==> config.mk <==
export PLATFORM = asap7
export DESIGN_NAME = amiga_rom_cycle_ctrl
export DESIGN_NICKNAME = d
export VERILOG_FILES = /design/src/rtl/amiga_bus_pkg.sv /design/src/rtl/amiga_bus_watchdog.sv /design/src/rtl/amiga_rom_cycle_ctrl.sv
export SDC_FILE = /design/constraint.sdc
export NUM_CORES = 1
export LEC_CHECK = 0
export BUFFER_PORTS_ARGS = -buffer_cell BUFx2_ASAP7_75t_R
export CORE_AREA = 2.5 2.5 9.1 9.3
export CORNER = TC
export DETAILED_ROUTE_END_ITERATION = 8
export DIE_AREA = 0 0 11.6 11.8
export GPL_TIMING_DRIVEN = 1
export SYNTH_ARGS = -nofsm -noshare
export SYNTH_HDL_FRONTEND = slang
export SYNTH_SLANG_ARGS = --single-unit
==> constraint.sdc <==
# times in ps, capacitances in fF
create_clock -name CLK -period 370 [get_ports CLK]
set_input_delay 18.5 -clock CLK [delete_from_list [all_inputs] [get_ports CLK]]
set_output_delay 18.5 -clock CLK [all_outputs]
set_load 2 [all_outputs]
==> src/rtl/amiga_bus_pkg.sv <==
// rtl/amiga_bus_pkg.sv - shared types and constants for the Amiga bus-cycle controllers
package amiga_bus_pkg;

   typedef enum logic [2:0] {
      IDLE,
      DECODE,
      WAIT,
      ACK,
      FOREIGN
   } state_t;

   localparam logic [4:0] ROM_HI_MATCH = 5'b11111;
   localparam logic [4:0] ROM_LO_MATCH = 5'b00000;

   // Counter width able to hold 0..t inclusive.
   function automatic int cnt_width(input int t);
      return $clog2(t + 1);
   endfunction

endpackage

==> src/rtl/amiga_bus_watchdog.sv <==
// rtl/amiga_bus_watchdog.sv - bus-cycle watchdog: counts unacknowledged _AS clocks, drives _BERR
module amiga_bus_watchdog
   import amiga_bus_pkg::*;
#(
   parameter int TIMEOUT = 64
) (
   input  logic clk,
   input  logic rst_n,
   input  logic as_n,
   input  logic dtack_in_n,
   input  logic dtack_n,
   output logic berr_n
);

   localparam int CW = cnt_width(TIMEOUT);

   logic [CW-1:0] cnt;

   // Any DTACK freezes the count, so an acknowledge on the would-be timeout clock wins.
   always_ff @(posedge clk or negedge rst_n) begin
      if (!rst_n) begin
         cnt    <= '0;
         berr_n <= 1'b1;
      end else if (as_n) begin
         cnt    <= '0;
         berr_n <= 1'b1;
      end else if (dtack_in_n && dtack_n && (cnt != CW'(TIMEOUT))) begin
         cnt <= cnt + 1'b1;
         if (cnt == CW'(TIMEOUT - 1))
            berr_n <= 1'b0;
      end
   end

endmodule

==> src/rtl/amiga_rom_cycle_ctrl.sv <==
// rtl/amiga_rom_cycle_ctrl.sv - 68000 bus-cycle sequencer for Kickstart ROM: decode, wait states,
// ROM output enable, DTACK and watchdog bus error
module amiga_rom_cycle_ctrl
   import amiga_bus_pkg::*;
#(
   parameter int ROM_WAIT = 2,
   parameter int TIMEOUT  = 64
) (
   input  logic       CLK,
   input  logic       _RESET,
   input  logic [4:0] A,
   input  logic       _AS,
   input  logic       RW,
   input  logic       OVL,
   input  logic       _OVR,
   input  logic       XRDY,
   input  logic       _DTACK_IN,
   output logic       _ROME,
   output logic       _RE,
   output logic       _DTACK,
   output logic       _DAE,
   output logic       _BERR
);

   localparam int CW = cnt_width(TIMEOUT);

   state_t        state, state_nx;
   logic [CW-1:0] wait_cnt, wait_cnt_nx;
   logic          rome_n, rome_nx;
   logic          re_n, re_nx;
   logic          dtack_n, dtack_nx;
   logic          dae_n, dae_nx;
   logic          berr_n;
   logic          hit;

   assign hit = ~_AS & _OVR & ((A == ROM_HI_MATCH) | ((A == ROM_LO_MATCH) & OVL));

   always_ff @(posedge CLK or negedge _RESET) begin
      if (!_RESET) begin
         state    <= IDLE;
         wait_cnt <= '0;
         rome_n   <= 1'b1;
         re_n     <= 1'b1;
         dtack_n  <= 1'b1;
         dae_n    <= 1'b1;
      end else begin
         state    <= state_nx;
         wait_cnt <= wait_cnt_nx;
         rome_n   <= rome_nx;
         re_n     <= re_nx;
         dtack_n  <= dtack_nx;
         dae_n    <= dae_nx;
      end
   end

   always_comb begin
      state_nx    = state;
      wait_cnt_nx = wait_cnt;
      rome_nx     = rome_n;
      re_nx       = re_n;
      dtack_nx    = dtack_n;
      dae_nx      = dae_n;
      case (state)
         IDLE: begin
            if (!_AS)
               state_nx = DECODE;
         end
         DECODE: begin
            if (_AS) begin
               state_nx = IDLE;
            end else if (hit) begin
               state_nx    = WAIT;
               wait_cnt_nx = CW'(ROM_WAIT);
               rome_nx     = 1'b0;
               re_nx       = ~RW;
            end else begin
               state_nx = FOREIGN;
            end
         end
         WAIT: begin
            // Abort beats override; both release the ROM without acknowledging.
            if (_AS) begin
               state_nx = IDLE;
               rome_nx  = 1'b1;
               re_nx    = 1'b1;
            end else if (!_OVR) begin
               state_nx = FOREIGN;
               rome_nx  = 1'b1;
               re_nx    = 1'b1;
            end else if (XRDY) begin
               if (wait_cnt == '0) begin
                  state_nx = ACK;
                  dtack_nx = 1'b0;
                  dae_nx   = 1'b0;
               end else begin
                  wait_cnt_nx = wait_cnt - 1'b1;
               end
            end
         end
         ACK: begin
            if (_AS) begin
               state_nx = IDLE;
               rome_nx  = 1'b1;
               re_nx    = 1'b1;
               dtack_nx = 1'b1;
               dae_nx   = 1'b1;
            end
         end
         FOREIGN: begin
            if (_AS)
               state_nx = IDLE;
         end
         default: state_nx = IDLE;
      endcase
   end

   amiga_bus_watchdog #(
      .TIMEOUT(TIMEOUT)
   ) u_watchdog (
      .clk       (CLK),
      .rst_n     (_RESET),
      .as_n      (_AS),
      .dtack_in_n(_DTACK_IN),
      .dtack_n   (dtack_n),
      .berr_n    (berr_n)
   );

   assign _ROME  = rome_n;
   assign _RE    = re_n;
   assign _DTACK = dtack_n;
   assign _DAE   = dae_n;
   assign _BERR  = berr_n;

endmodule
After elaboration in Yosys (flattened, before gate mapping)
Index checks and enable logic that the tools add are counted.
{"block": "word_totals", "register_bits": 21, "latch_bits": 0, "mem_bits_rw": 0, "rom_bits": 0, "input_bits": 13, "out_inout_bits": 5, "word_cells": 86, "memories": 0}
{"block": "classes", "add_sub_neg": 2, "multipliers": 0, "div": 0, "n_lt_le_gt_ge": 0, "n_eq_ne": 20, "n_shift": 0, "mux": 35, "bitwise_logic": 6, "n_reduce_logical": 16}
{"cell": "2-to-1 mux 7 bit", "count": 8}
{"cell": "2-to-1 mux 3 bit", "count": 8}
{"cell": "!= test 2 bit, second input constant", "count": 9}
{"cell": "2-to-1 mux 1 bit", "count": 14}
{"cell": "one-hot mux 7 bit (2 select lines)", "count": 1}
{"cell": "one-hot mux 3 bit (4 select lines)", "count": 1}
{"cell": "!= test 4 bit, second input constant", "count": 2}
{"cell": "nonzero test 2 bit", "count": 4}
{"cell": "adder 7 x 1 -> 7 bit, second input constant", "count": 1}
{"cell": "== test 7 x 6 -> 1 bit, second input constant", "count": 1}
{"cell": "logical NOT 7 bit", "count": 1}
{"cell": "!= test 7 bit, second input constant", "count": 1}
{"cell": "AND reduction 7 bit", "count": 1}
{"cell": "subtractor 7 x 1 -> 7 bit, second input constant", "count": 1}
{"cell": "== test 3 x 2 -> 1 bit, second input constant", "count": 2}
{"cell": "one-hot mux 1 bit (3 select lines)", "count": 2}
{"cell": "AND reduction 6 bit", "count": 1}
{"cell": "== test 5 bit, second input constant", "count": 1}
{"cell": "logical NOT 5 bit", "count": 1}
{"cell": "AND reduction 5 bit", "count": 1}
{"cell": "AND reduction 4 bit", "count": 1}
{"cell": "AND 1 bit", "count": 3}
{"cell": "== test 3 x 1 -> 1 bit, second input constant", "count": 1}
{"cell": "== test 3 bit, second input constant", "count": 1}
{"cell": "other kinds (10)", "count": 12}

Depth between registers and ports, before layout
Gate-level depths: netlist of the first run.
{"block": "depth", "ltp_word": 7, "mapped_depth": 8}

Modules after synthesis
A second synthesis of the first run with hierarchy kept.
{"block": "hier_totals", "hier_cells": 153, "hier_area_um2": 21.214}
{"mod": "amiga_rom_cycle_ctrl", "n_inst": 1, "cells_per_inst": 105, "area_per_inst_um2": 13.880, "seq_area_each_um2": 4.928}
{"mod": "amiga_bus_watchdog", "n_inst": 1, "cells_per_inst": 48, "area_per_inst_um2": 7.334, "seq_area_each_um2": 3.033}

Worst setup path before layout of the first run
OpenSTA, ideal clock, no wires.
{"block": "synth_path", "path_type": "register -> register", "startpoint": "register state[0]", "endpoint": "register wait_cnt[0]", "setup_ps": 28.6, "t_arrival_ps": 260.6, "required_time_ps": 341.4, "slack_ps": 80.8, "path_stages_with_launch": 7, "path_buffers": 1, "synth_period_minus_slack_ps": 289.2, "cell_sequence": "DFFASRHQNx1 -> INVx1 -> OR4x1 -> AO221x2 -> BUFx3 -> OR4x2 -> OAI21x1"}
{"block": "synth_between", "elab_chain_len": 3, "elab_cells_between_ends": 11}
{"item": "from (decl)", "line": "amiga_rom_cycle_ctrl.sv:27", "rtl": "state_t state, state_nx;"}
{"item": "from (signal assigned)", "line": "amiga_rom_cycle_ctrl.sv:47", "rtl": "state <= state_nx;"}
{"item": "== test 3 x 2 -> 1 bit or == test 3 x 1 -> 1 bit (tied branches)", "line": "amiga_rom_cycle_ctrl.sv:63", "rtl": "case (state)"}
{"item": "!= test 2 bit (no line) or nonzero test 2 bit (tied branches)"}
{"item": "AND reduction 7 bit (no line)"}
{"item": "to (signal assigned)", "line": "amiga_rom_cycle_ctrl.sv:48", "rtl": "wait_cnt <= wait_cnt_nx;"}
{"item": "to (decl)", "line": "amiga_rom_cycle_ctrl.sv:28", "rtl": "logic [CW-1:0] wait_cnt, wait_cnt_nx;"}
Several ways; a longest one is shown, not always the timed one.
A chain may end at the register's enable or synchronous reset.

Final worst setup path of the first run
{"block": "layout_path", "startpoint": "register state[1]", "endpoint": "register wait_cnt[0]"}
Same word-level chain as after synthesis.

==> impl_metrics.tcl, run 1 <==
set metrics [dict create \
    yosysWarnings 1 \
    grt_pass1_wl_um 603 \
    p_comb_share_pct 43.9 \
    placement.io_buffers 17 \
    finClkSkew_ps 5.078 \
    cts.clk_slew.worst_paths_ps 40 \
    end_kind "flop" \
    cp_max_fo 9 \
    maxCapViolations 0 \
    nNetsFinal 196 \
    clock_latency_ps 49 \
    synth.area.top_cells "DFFASRHQNx1 (42%), NAND2x1 (5.1%), AND3x1 (4.6%)" \
    clk_path_buf_depth 2 \
    fin_util_pct 53.89 \
    power_density_nw_per_um2 9634 \
    drt-total-wl_um 367 \
    hold_violations 0 \
    critPathSlowestCell "DFFASRHQNx1" \
    p_int_uw 129.7 \
    core_area_um2 42.34 \
    synthesis.area_um2 18.85 \
    synth_seq_cells 21 \
    synth_top_area_share_pct 42.23 \
    synth_area_leader_cell "DFFASRHQNx1" \
    slew_violations 0 \
    cts_root_buffer "BUFx2" \
    crit_family "simple AND/OR/NAND/NOR gates" \
    required_ps 399 \
    netSwitchingPower_uw 90.12 \
    pwr-share-seq_pct 37.3 \
    viasPerCell 6.043 \
    clock_sinks 21 \
    power_frac_clock_pct 18.8 \
    crit_buf_inv 1 \
    vias 1390 \
    drt-initial-drc-count 36 \
    synth_most_common_cell "DFFASRHQNx1" \
    ys_top_cells_by_count "DFFASRHQNx1 (21), INVx1 (18), NAND2x1 (11), AND3x1 (10), OR3x1 (9)" \
    holdCritPathClass "in -> reg" \
    nFillCells 232 \
    critPathLaunchType "flop" \
    ys_seq_area_share_pct 42.23 \
    detail-route-antenna-nets 0 \
    cts_tree "done" \
    htreeDepth 1 \
    cts_resized 0 \
    cts_setup_buffers 0 \
    routedWlPerCell_um 1.596 \
    p_leak_nw 15.32 \
    ys_async_sr_fraction_pct 100.0 \
    syn_to_final_growth_pct 21.04 \
    rsz0062_at_grt "false" \
    status "completed" \
    arrival_ps 355 \
    dieArea_um2 136.9 \
    path_cells "INVx4, AND3x1, AOI211x1, OR4x2, OAI21x1" \
    tightest_slew_ps 95.31 \
    overflow 0 \
    rows 24 \
    place_congestion 0.5082 \
    worstSetupPathType "reg -> reg" \
    p_sw_share_pct 41.00 \
    synth_ff_type "DFFASRHQNx1" \
    start_util_pct 44.53 \
    vdd_ir_drop_max_mv 2.042 \
    drive_above_1_share_pct 29.12 \
    slew_headroom_pct 70.22 \
    io_pins 18 \
    grt_pass1_vias 1303 \
    drc 0 \
    n_antenna_cell 0 \
    max_freq_ghz 3.066 \
    dpl.hpwl_um 284 \
    finalSetupViolCount 0 \
    crit_path_max_incr_delay_ps 97 \
    syn_inst 139 \
    fin_crit_ps 326.2 \
    grt.total_usage_pct 3.299 \
    drt_pass1_iterations 2 \
    die_x_um 11.60 \
    die_y_um 11.80 \
    syn_area_per_cell_um2 0.1356 \
    min_period_over_period_pct 88.16 \
    fin_tns_setup_ps 0 \
    cts_made_buffers 3 \
    grt_max_degree 18 \
    ys_types 31 \
]
-- state kept, by name, indices dropped and copies added, names as in the netlist --
name	cells
state	3
_RE	1
wait_cnt	7
_DAE	1
u_watchdog.cnt	7
_ROME	1
u_watchdog.berr_n	1
-- metrics by stage --
stage | hold WS [ps] | power [mW] | cells | cell area [um2] | setup slack, ps
after floorplan | -8.168 | 0.1709 | 159 | 19.73 | 80.79
after global placement | 31.98 | 0.1780 | 218 | 21.81 | 53.93
after detailed placement | 32.65 | 0.1786 | 218 | 21.81 | 49.40
after CTS | 1.958 | 0.2202 | 230 | 22.82 | 44.35
after global routing | 1.595 | 0.2282 | 230 | 22.82 | 27.96
final | 3.024 | 0.2198 | 230 | 22.82 | 43.80
-- placed cells by master (no fill, tap or decap) --
| cell | count |
|---|---|
| BUFx2 | 28 |
| DFFASRHQNx1 | 21 |
| TIEHIx1 | 21 |
| INVx1 | 18 |
| NAND2x1 | 11 |
| AND3x1 | 10 |
| OR3x1 | 9 |
| OA21x2 | 7 |
| AO21x1 | 6 |
| NOR2x1 | 5 |
| AO32x1 | 5 |
| OAI21x1 | 5 |
| AND2x2 | 5 |
| OR4x1 | 4 |
| OR2x2 | 4 |
| AND4x2 | 3 |
| AND4x1 | 3 |
| AOI21x1 | 3 |
| AOI211x1 | 2 |
| OR5x1 | 2 |
| INVx4 | 1 |
| AND5x1 | 1 |
| NOR3x1 | 1 |
| AO221x2 | 1 |
| OR4x2 | 1 |
| XNOR2x2 | 1 |
| OAI22x1 | 1 |
| AOI22x1 | 1 |
| XOR2x2 | 1 |
| BUFx10 | 1 |
-- logic make-up after synthesis --
logic type / count (synthesis) / share of synthesized area [%]
AND/OR/NAND/NOR: 59 / 29.39
XOR/XNOR: 2 / 1.701
flip-flops: 21 / 42.23
buffers and inverters: 25 / 7.579
AO/OA/AOI/OAI: 31 / 18.87
other: 1 / 0.2320
-- power by group through the flow --
stage	clock, mW	combinational [mW]	sequential (mW)
after floorplan	0	0.0944	0.0765
after global placement	0	0.0942	0.0838
after detailed placement	0	0.0948	0.0838
after CTS	0.0418	0.0965	0.0819
after global routing	0.0436	0.101	0.0832
final	0.0412	0.0965	0.0821
-- repair_timing --
action	4_1_cts	5_1_grt
hold endpoints to repair	24	0
endpoints found under the setup margin	0	0
hold buffers	8	0
-- worst reg2reg max path, stage by stage, from the launching register on --
cell and delay, ps:
DFFASRHQNx1 97, INVx4 23, AND3x1 52, AOI211x1 66, OR4x2 60, OAI21x1 9
-- path summary, 6_finish.rpt --
| check | cells after the start | slack, ps | endpoint | start |
|---|---|---|---|---|
| worst max-delay path | 5 | 44 | wait_cnt[0] | state[1] |
| worst min-delay path | 4 | 3 | _RE | RW |
| worst max register to register | 5 | 44 | wait_cnt[0] | state[1] |
| worst min register to register | 1 | 53 | wait_cnt[6] | wait_cnt[6] |
| max in group asynchronous | 5 | 292 | wait_cnt[2] | _RESET |
| min in group asynchronous | 4 | 7 | u_watchdog.berr_n | _RESET |
-- layout make-up --
class	instances	area [um2]	share of cell area [%]
flip-flops and latches	21	7.961	34.89
well taps	48	1.400	6.134
clock buffers	4	0.4228	1.853
repair buffers	25	1.823	7.987
inverters	19	0.8748	3.834
multi-input cells	92	9.419	41.28
tie cells	21	0.9185	4.026
-- layer usage --
layer  share of wire (%)  vias to the layer above  wire (um)  track usage (%)
M7                     0                        -          0                0
M6                     0                        0          0                0
M5                   2.7                        0         10            1.292
M4                   9.5                        7         35            1.331
M3                    46                       53        169            6.316
M2                    41                      777        152            7.139
M1                     -                      553          -                -
Note: power is estimated with default switching activity, not from simulation.
==> run 2: changes to the inputs <==
- CTS_BUF_LIST: not set -> BUFx2_ASAP7_75t_R BUFx4_ASAP7_75t_R BUFx8_ASAP7_75t_R
==> run 2 against run 1 <==
Net effect:
- cell count stayed put
- power down 4.7%
- combinational power about the same
- cell area fell by 0.64%
- sequential share of layout area increased by 0.22 points
- fmax is 0.44% lower
- critical endpoint unchanged
- register-to-register slack about the same
- critical path depth did not move
- worst setup slack worse by 1.4 ps
- routed wire length up 1.1%
- core utilization down 0.34 points
- first-iteration DRC count unchanged
==> impl_metrics.tcl, run 2 (synthesis gave the netlist of run 1 again) <==
set metrics [dict create \
    status "completed" \
    min_period_over_period_pct 88.55 \
    slew_violations 0 \
    power_frac_clock_pct 14.7 \
    fin_crit_ps 327.6 \
    reg_top3 "u_watchdog.cnt (7), wait_cnt (7), state (3)" \
    end_kind "flop" \
    clk_path_buf_depth 2 \
    final_cell_mix "BUFx2 (28), DFFASRHQNx1 (21), TIEHIx1 (21)" \
    cts_root_buffer "BUFx2" \
    critPathLaunchType "flop" \
    whs_ps 2.243 \
    drt_pass1_iterations 2 \
    drc 0 \
    io_pins 18 \
    nNetsFinal 196 \
    holdCritPathClass "in -> reg" \
    vias 1391 \
    dpl.hpwl_um 284 \
    p_int_uw 119.1 \
    die_y_um 11.80 \
    syn_to_final_growth_pct 20.26 \
    seq_area_um2 7.961 \
    n_antenna_cell 0 \
    finClkSkew_ps 5.472 \
    rsz0062_at_grt "false" \
    cts_made_buffers 3 \
    nFillCells 231 \
    rows 24 \
    worstSetupPathType "reg -> reg" \
    reg2reg_slack_ps 42 \
    p_sw_share_pct 43.11 \
    finalSetupViolCount 0 \
    netSwitchingPower_uw 90.27 \
    required_ps 399 \
    vdd_ir_drop_max_mv 1.993 \
    pwr-share-seq_pct 39.2 \
    p_comb_share_pct 46.0 \
    power_density_nw_per_um2 9236 \
    placement.io_buffers 17 \
    cts_tree "done" \
    start_util_pct 44.53 \
    place_congestion 0.5082 \
    mostFrequentLayoutCell "BUFx2" \
    clock_latency_ps 49 \
    hold_violations 0 \
    grt.total_usage_pct 3.324 \
    arrival_ps 357 \
    tightest_slew_ps 94.78 \
    cp_max_fo 9 \
    max_freq_ghz 3.052 \
    maxCapViolations 0 \
    core_area_um2 42.34 \
    htreeDepth 1 \
    drive_above_1_share_pct 29.12 \
    cts_resized 0 \
    p_leak_nw 15.06 \
    overflow 0 \
    grt_pass1_wl_um 603 \
    routedWlPerCell_um 1.613 \
    drt-total-wl_um 371 \
    viasPerCell 6.048 \
    dieArea_um2 136.9 \
    clock_sinks 21 \
    cts.clk_slew.worst_paths_ps 40 \
    die_x_um 11.60 \
    fin_tns_setup_ps 0 \
    multi_input_area_um2 9.419 \
    drt-initial-drc-count 36 \
    detail-route-antenna-nets 0 \
    grt_max_degree 18 \
    slew_headroom_pct 70.38 \
    grt_pass1_vias 1305 \
]
run 2: power by group through the flow:
stage	combinational [mW]	sequential, mW	clock (mW)
global placement	0.0942	0.0838	0
detailed placement	0.0948	0.0838	0
global route	0.101	0.0832	0.0333
CTS	0.0965	0.0819	0.0315
floorplan	0.0944	0.0765	0
finish	0.0964	0.0822	0.0308
run 2: worst paths after layout:
kind,startpoint,end,cells after the start
min in group asynchronous,_RESET,u_watchdog.berr_n,4
max in group asynchronous,_RESET,wait_cnt[0],5
max reg2reg,state[1],wait_cnt[0],5
min,RW,_RE,4
min reg2reg,wait_cnt[6],wait_cnt[6],1
max,state[1],wait_cnt[0],5
run 2: area by class of cell:
class | count | share of cell area [%]
repair buffers | 25 | 8.039
clock inverters | 1 | 0.2572
multi-input cells | 92 | 41.54
inverters | 19 | 3.859
clock buffers | 3 | 0.9646
tie cells | 21 | 4.051
well taps | 48 | 6.174
flip-flops and latches | 21 | 35.11
run 2: timing repair:
item                      4_1_cts  5_1_grt
hold buffers                    8        0
hold endpoints to repair       24        0
setup buffers                   0        0
run 2: metrics by stage:
stage | std cells | utilization [%] | worst slack, ps | power [mW] | instance area, um2
after floorplan | 159 | - | 80.79 | 0.1709 | 19.73
after global placement | 218 | 51.52 | 53.93 | 0.1780 | 21.81
after detailed placement | 218 | 51.52 | 49.40 | 0.1786 | 21.81
after CTS | 230 | 53.55 | 44.06 | 0.2099 | 22.67
after global routing | 230 | 53.55 | 27.52 | 0.2178 | 22.67
final | 230 | 53.55 | 42.37 | 0.2094 | 22.67
run 2: layer usage:
layer / track usage [%] / part of all wire (%) / vias up / wire length, um
M1: - / - / 553 / -
M2: 7.139 / 40 / 778 / 150
M3: 6.294 / 46 / 51 / 172
M4: 1.331 / 10 / 9 / 37
M5: 1.472 / 3.0 / 0 / 11
M6: 0 / 0 / 0 / 0
M7: 0 / 0 / - / 0
run 2: critical path, stage by stage (launching register included):
cell	delay [ps]
DFFASRHQNx1	97
INVx4	22
AND3x1	52
AOI211x1	65
OR4x2	60
OAI21x1	9
==> run 3: changes to the inputs <==
- CORE_AREA: 2.5 2.5 9.1 9.3 -> 2.5 2.5 9.4 9.6
- DIE_AREA: 0 0 11.6 11.8 -> 0 0 11.9 12.1
==> run 3 against run 2 <==
Net effect:
- via count about the same
- core utilization fell by 4.4 points
- sequential power about the same
- hold slack gained 1.7 ps
- register-to-register slack improved by 3 ps
- clock skew down 0.43 ps
- sequential cell count stayed put
- critical endpoint unchanged
- largest power group unchanged
==> impl_metrics.tcl, run 3 (synthesis gave the netlist of run 1 again) <==
set metrics [dict create \
    io_pins 18 \
    grt_pass1_vias 1329 \
    placement.io_buffers 17 \
    dpl.hpwl_um 280.2 \
    drc 0 \
    cts_tree "done" \
    worstSetupPathType "reg -> reg" \
    max_freq_ghz 3.084 \
    overflow 0 \
    vdd_ir_drop_max_mv 1.881 \
    min_period_over_period_pct 87.65 \
    required_ps 399 \
    critPathLaunchType "flop" \
    hold_start "RW" \
    pwr-share-seq_pct 39.5 \
    slew_headroom_pct 69.49 \
    finClkSkew_ps 5.046 \
    min_path_cells 4 \
    htreeDepth 1 \
    rr_endpoint "wait_cnt[0]" \
    n_antenna_cell 0 \
    reg_top3 "u_watchdog.cnt (7), wait_cnt (7), state (3)" \
    die_x_um 11.90 \
    min_to "_RE" \
    p_sw_share_pct 42.88 \
    vias 1390 \
    slew_violations 0 \
    use_m2_pct 6.413 \
    holdCritPathClass "in -> reg" \
    start_util_pct 40.72 \
    dieArea_um2 144.0 \
    routedWlPerCell_um 1.556 \
    p_leak_nw 15.06 \
    cts_root_buffer "BUFx2" \
    grt_use_m3_pct 5.781 \
    drive_above_1_share_pct 29.12 \
    power_frac_clock_pct 14.4 \
    arrival_ps 353 \
    gr-usage-m4_pct 1.784 \
    grt.total_usage_pct 3.033 \
    nNetsFinal 196 \
    cts_setup_buffers 0 \
    layout_setup_ws_ps 45.71 \
    place_congestion 0.5001 \
    power_density_nw_per_um2 9178 \
    rsz0062_at_grt "false" \
    syn_to_final_growth_pct 20.57 \
    cts.clk_slew.worst_paths_ps 38 \
    clock_latency_ps 48 \
    detail-route-antenna-nets 0 \
    cts_made_buffers 3 \
    grt_busiest_layer "M2" \
    end_kind "flop" \
    grt_max_degree 18 \
    hold_violations 0 \
    viasPerCell 5.991 \
    maxCapViolations 0 \
    finalPower_uw 208.6 \
    core_area_um2 46.29 \
    p_comb_share_pct 46.1 \
    final_cell_mix "BUFx2 (28), DFFASRHQNx1 (21), TIEHIx1 (21)" \
    r2r_cells 5 \
    tightest_slew_ps 97.65 \
    r2r_start "state[1]" \
    reg2reg_slack_ps 46 \
    finalSetupViolCount 0 \
    drt-total-wl_um 361 \
    p_int_uw 119.1 \
    status "completed" \
    mostFrequentLayoutCell "BUFx2" \
    clock_sinks 21 \
    rows 25 \
    fin_crit_ps 324.3 \
    clk_path_buf_depth 2 \
    netSwitchingPower_uw 89.46 \
    drt-initial-drc-count 75 \
    place_ws_ps 49.96 \
    grt_pass1_wl_um 589 \
    drt_pass1_iterations 2 \
    die_y_um 12.10 \
    fin_tns_setup_ps 0 \
    cp_max_fo 9 \
]
run 3: cell counts in the layout (fill, tap and decap cells not counted):
No cell type changed its count.
run 3: critical path, stage by stage, from the launching register on:
cell	delay, ps
DFFASRHQNx1	96
INVx4	22
AND3x1	52
AOI211x1	64
OR4x2	60
OAI21x1	9
run 3: what timing repair did:
item / in CTS / in global routing
hold buffers: 8 / 0
gates resized for setup: 0 / 0
endpoints found under the hold margin: 24 / 0
run 3: cell type report:
type                       count  area (um2)
sequential                    21       7.961
fill                         238       23.56
timing repair buffer          25       1.823
tap                           50       1.458
multi-input combinational     92       9.419
inverter                      19      0.8748
clock inverter                 1     0.05832
tie                           21      0.9185
clock buffer                   3      0.2187
run 3: how the worst max path moves through the flow:
stage | from | endpoint | cells after the start
after floorplan | state[0] | wait_cnt[0] | 6
after global placement | state[1] | wait_cnt[0] | 5
after detailed placement | state[1] | wait_cnt[0] | 5
after CTS | state[1] | wait_cnt[0] | 5
after global routing | state[1] | wait_cnt[0] | 5
final | state[1] | wait_cnt[0] | 5
run 3: per-layer routing:
| layer | wire length, um | vias up | part of all wire, % |
|---|---|---|---|
| M7 | 0 | - | 0 |
| M6 | 0 | 0 | 0 |
| M5 | 9 | 0 | 2.5 |
| M4 | 43 | 9 | 12 |
| M3 | 168 | 71 | 47 |
| M2 | 139 | 757 | 39 |
| M1 | - | 553 | - |
run 3: power by group through the flow:
stage | Clock, mW | Combinational (mW) | Sequential [mW]
2_1_floorplan | 0 | 0.0944 | 0.0765
3_3_place_gp | 0 | 0.0946 | 0.0836
3_5_place_dp | 0 | 0.0945 | 0.0839
4_1_cts | 0.0304 | 0.0962 | 0.0820
5_1_grt | 0.0322 | 0.101 | 0.0832
6_report | 0.0301 | 0.0962 | 0.0823
run 3: per-stage QoR:
step	instances	utilization, %	cell area, um2	hold WS (ps)
after detailed placement	220	47.24	21.87	32.14
after floorplan	159	-	19.73	-8.168
after global routing	232	49.10	22.73	3.545
after global placement	220	47.24	21.87	32.12
final	232	49.10	22.73	3.916
after CTS	232	49.10	22.73	2.799
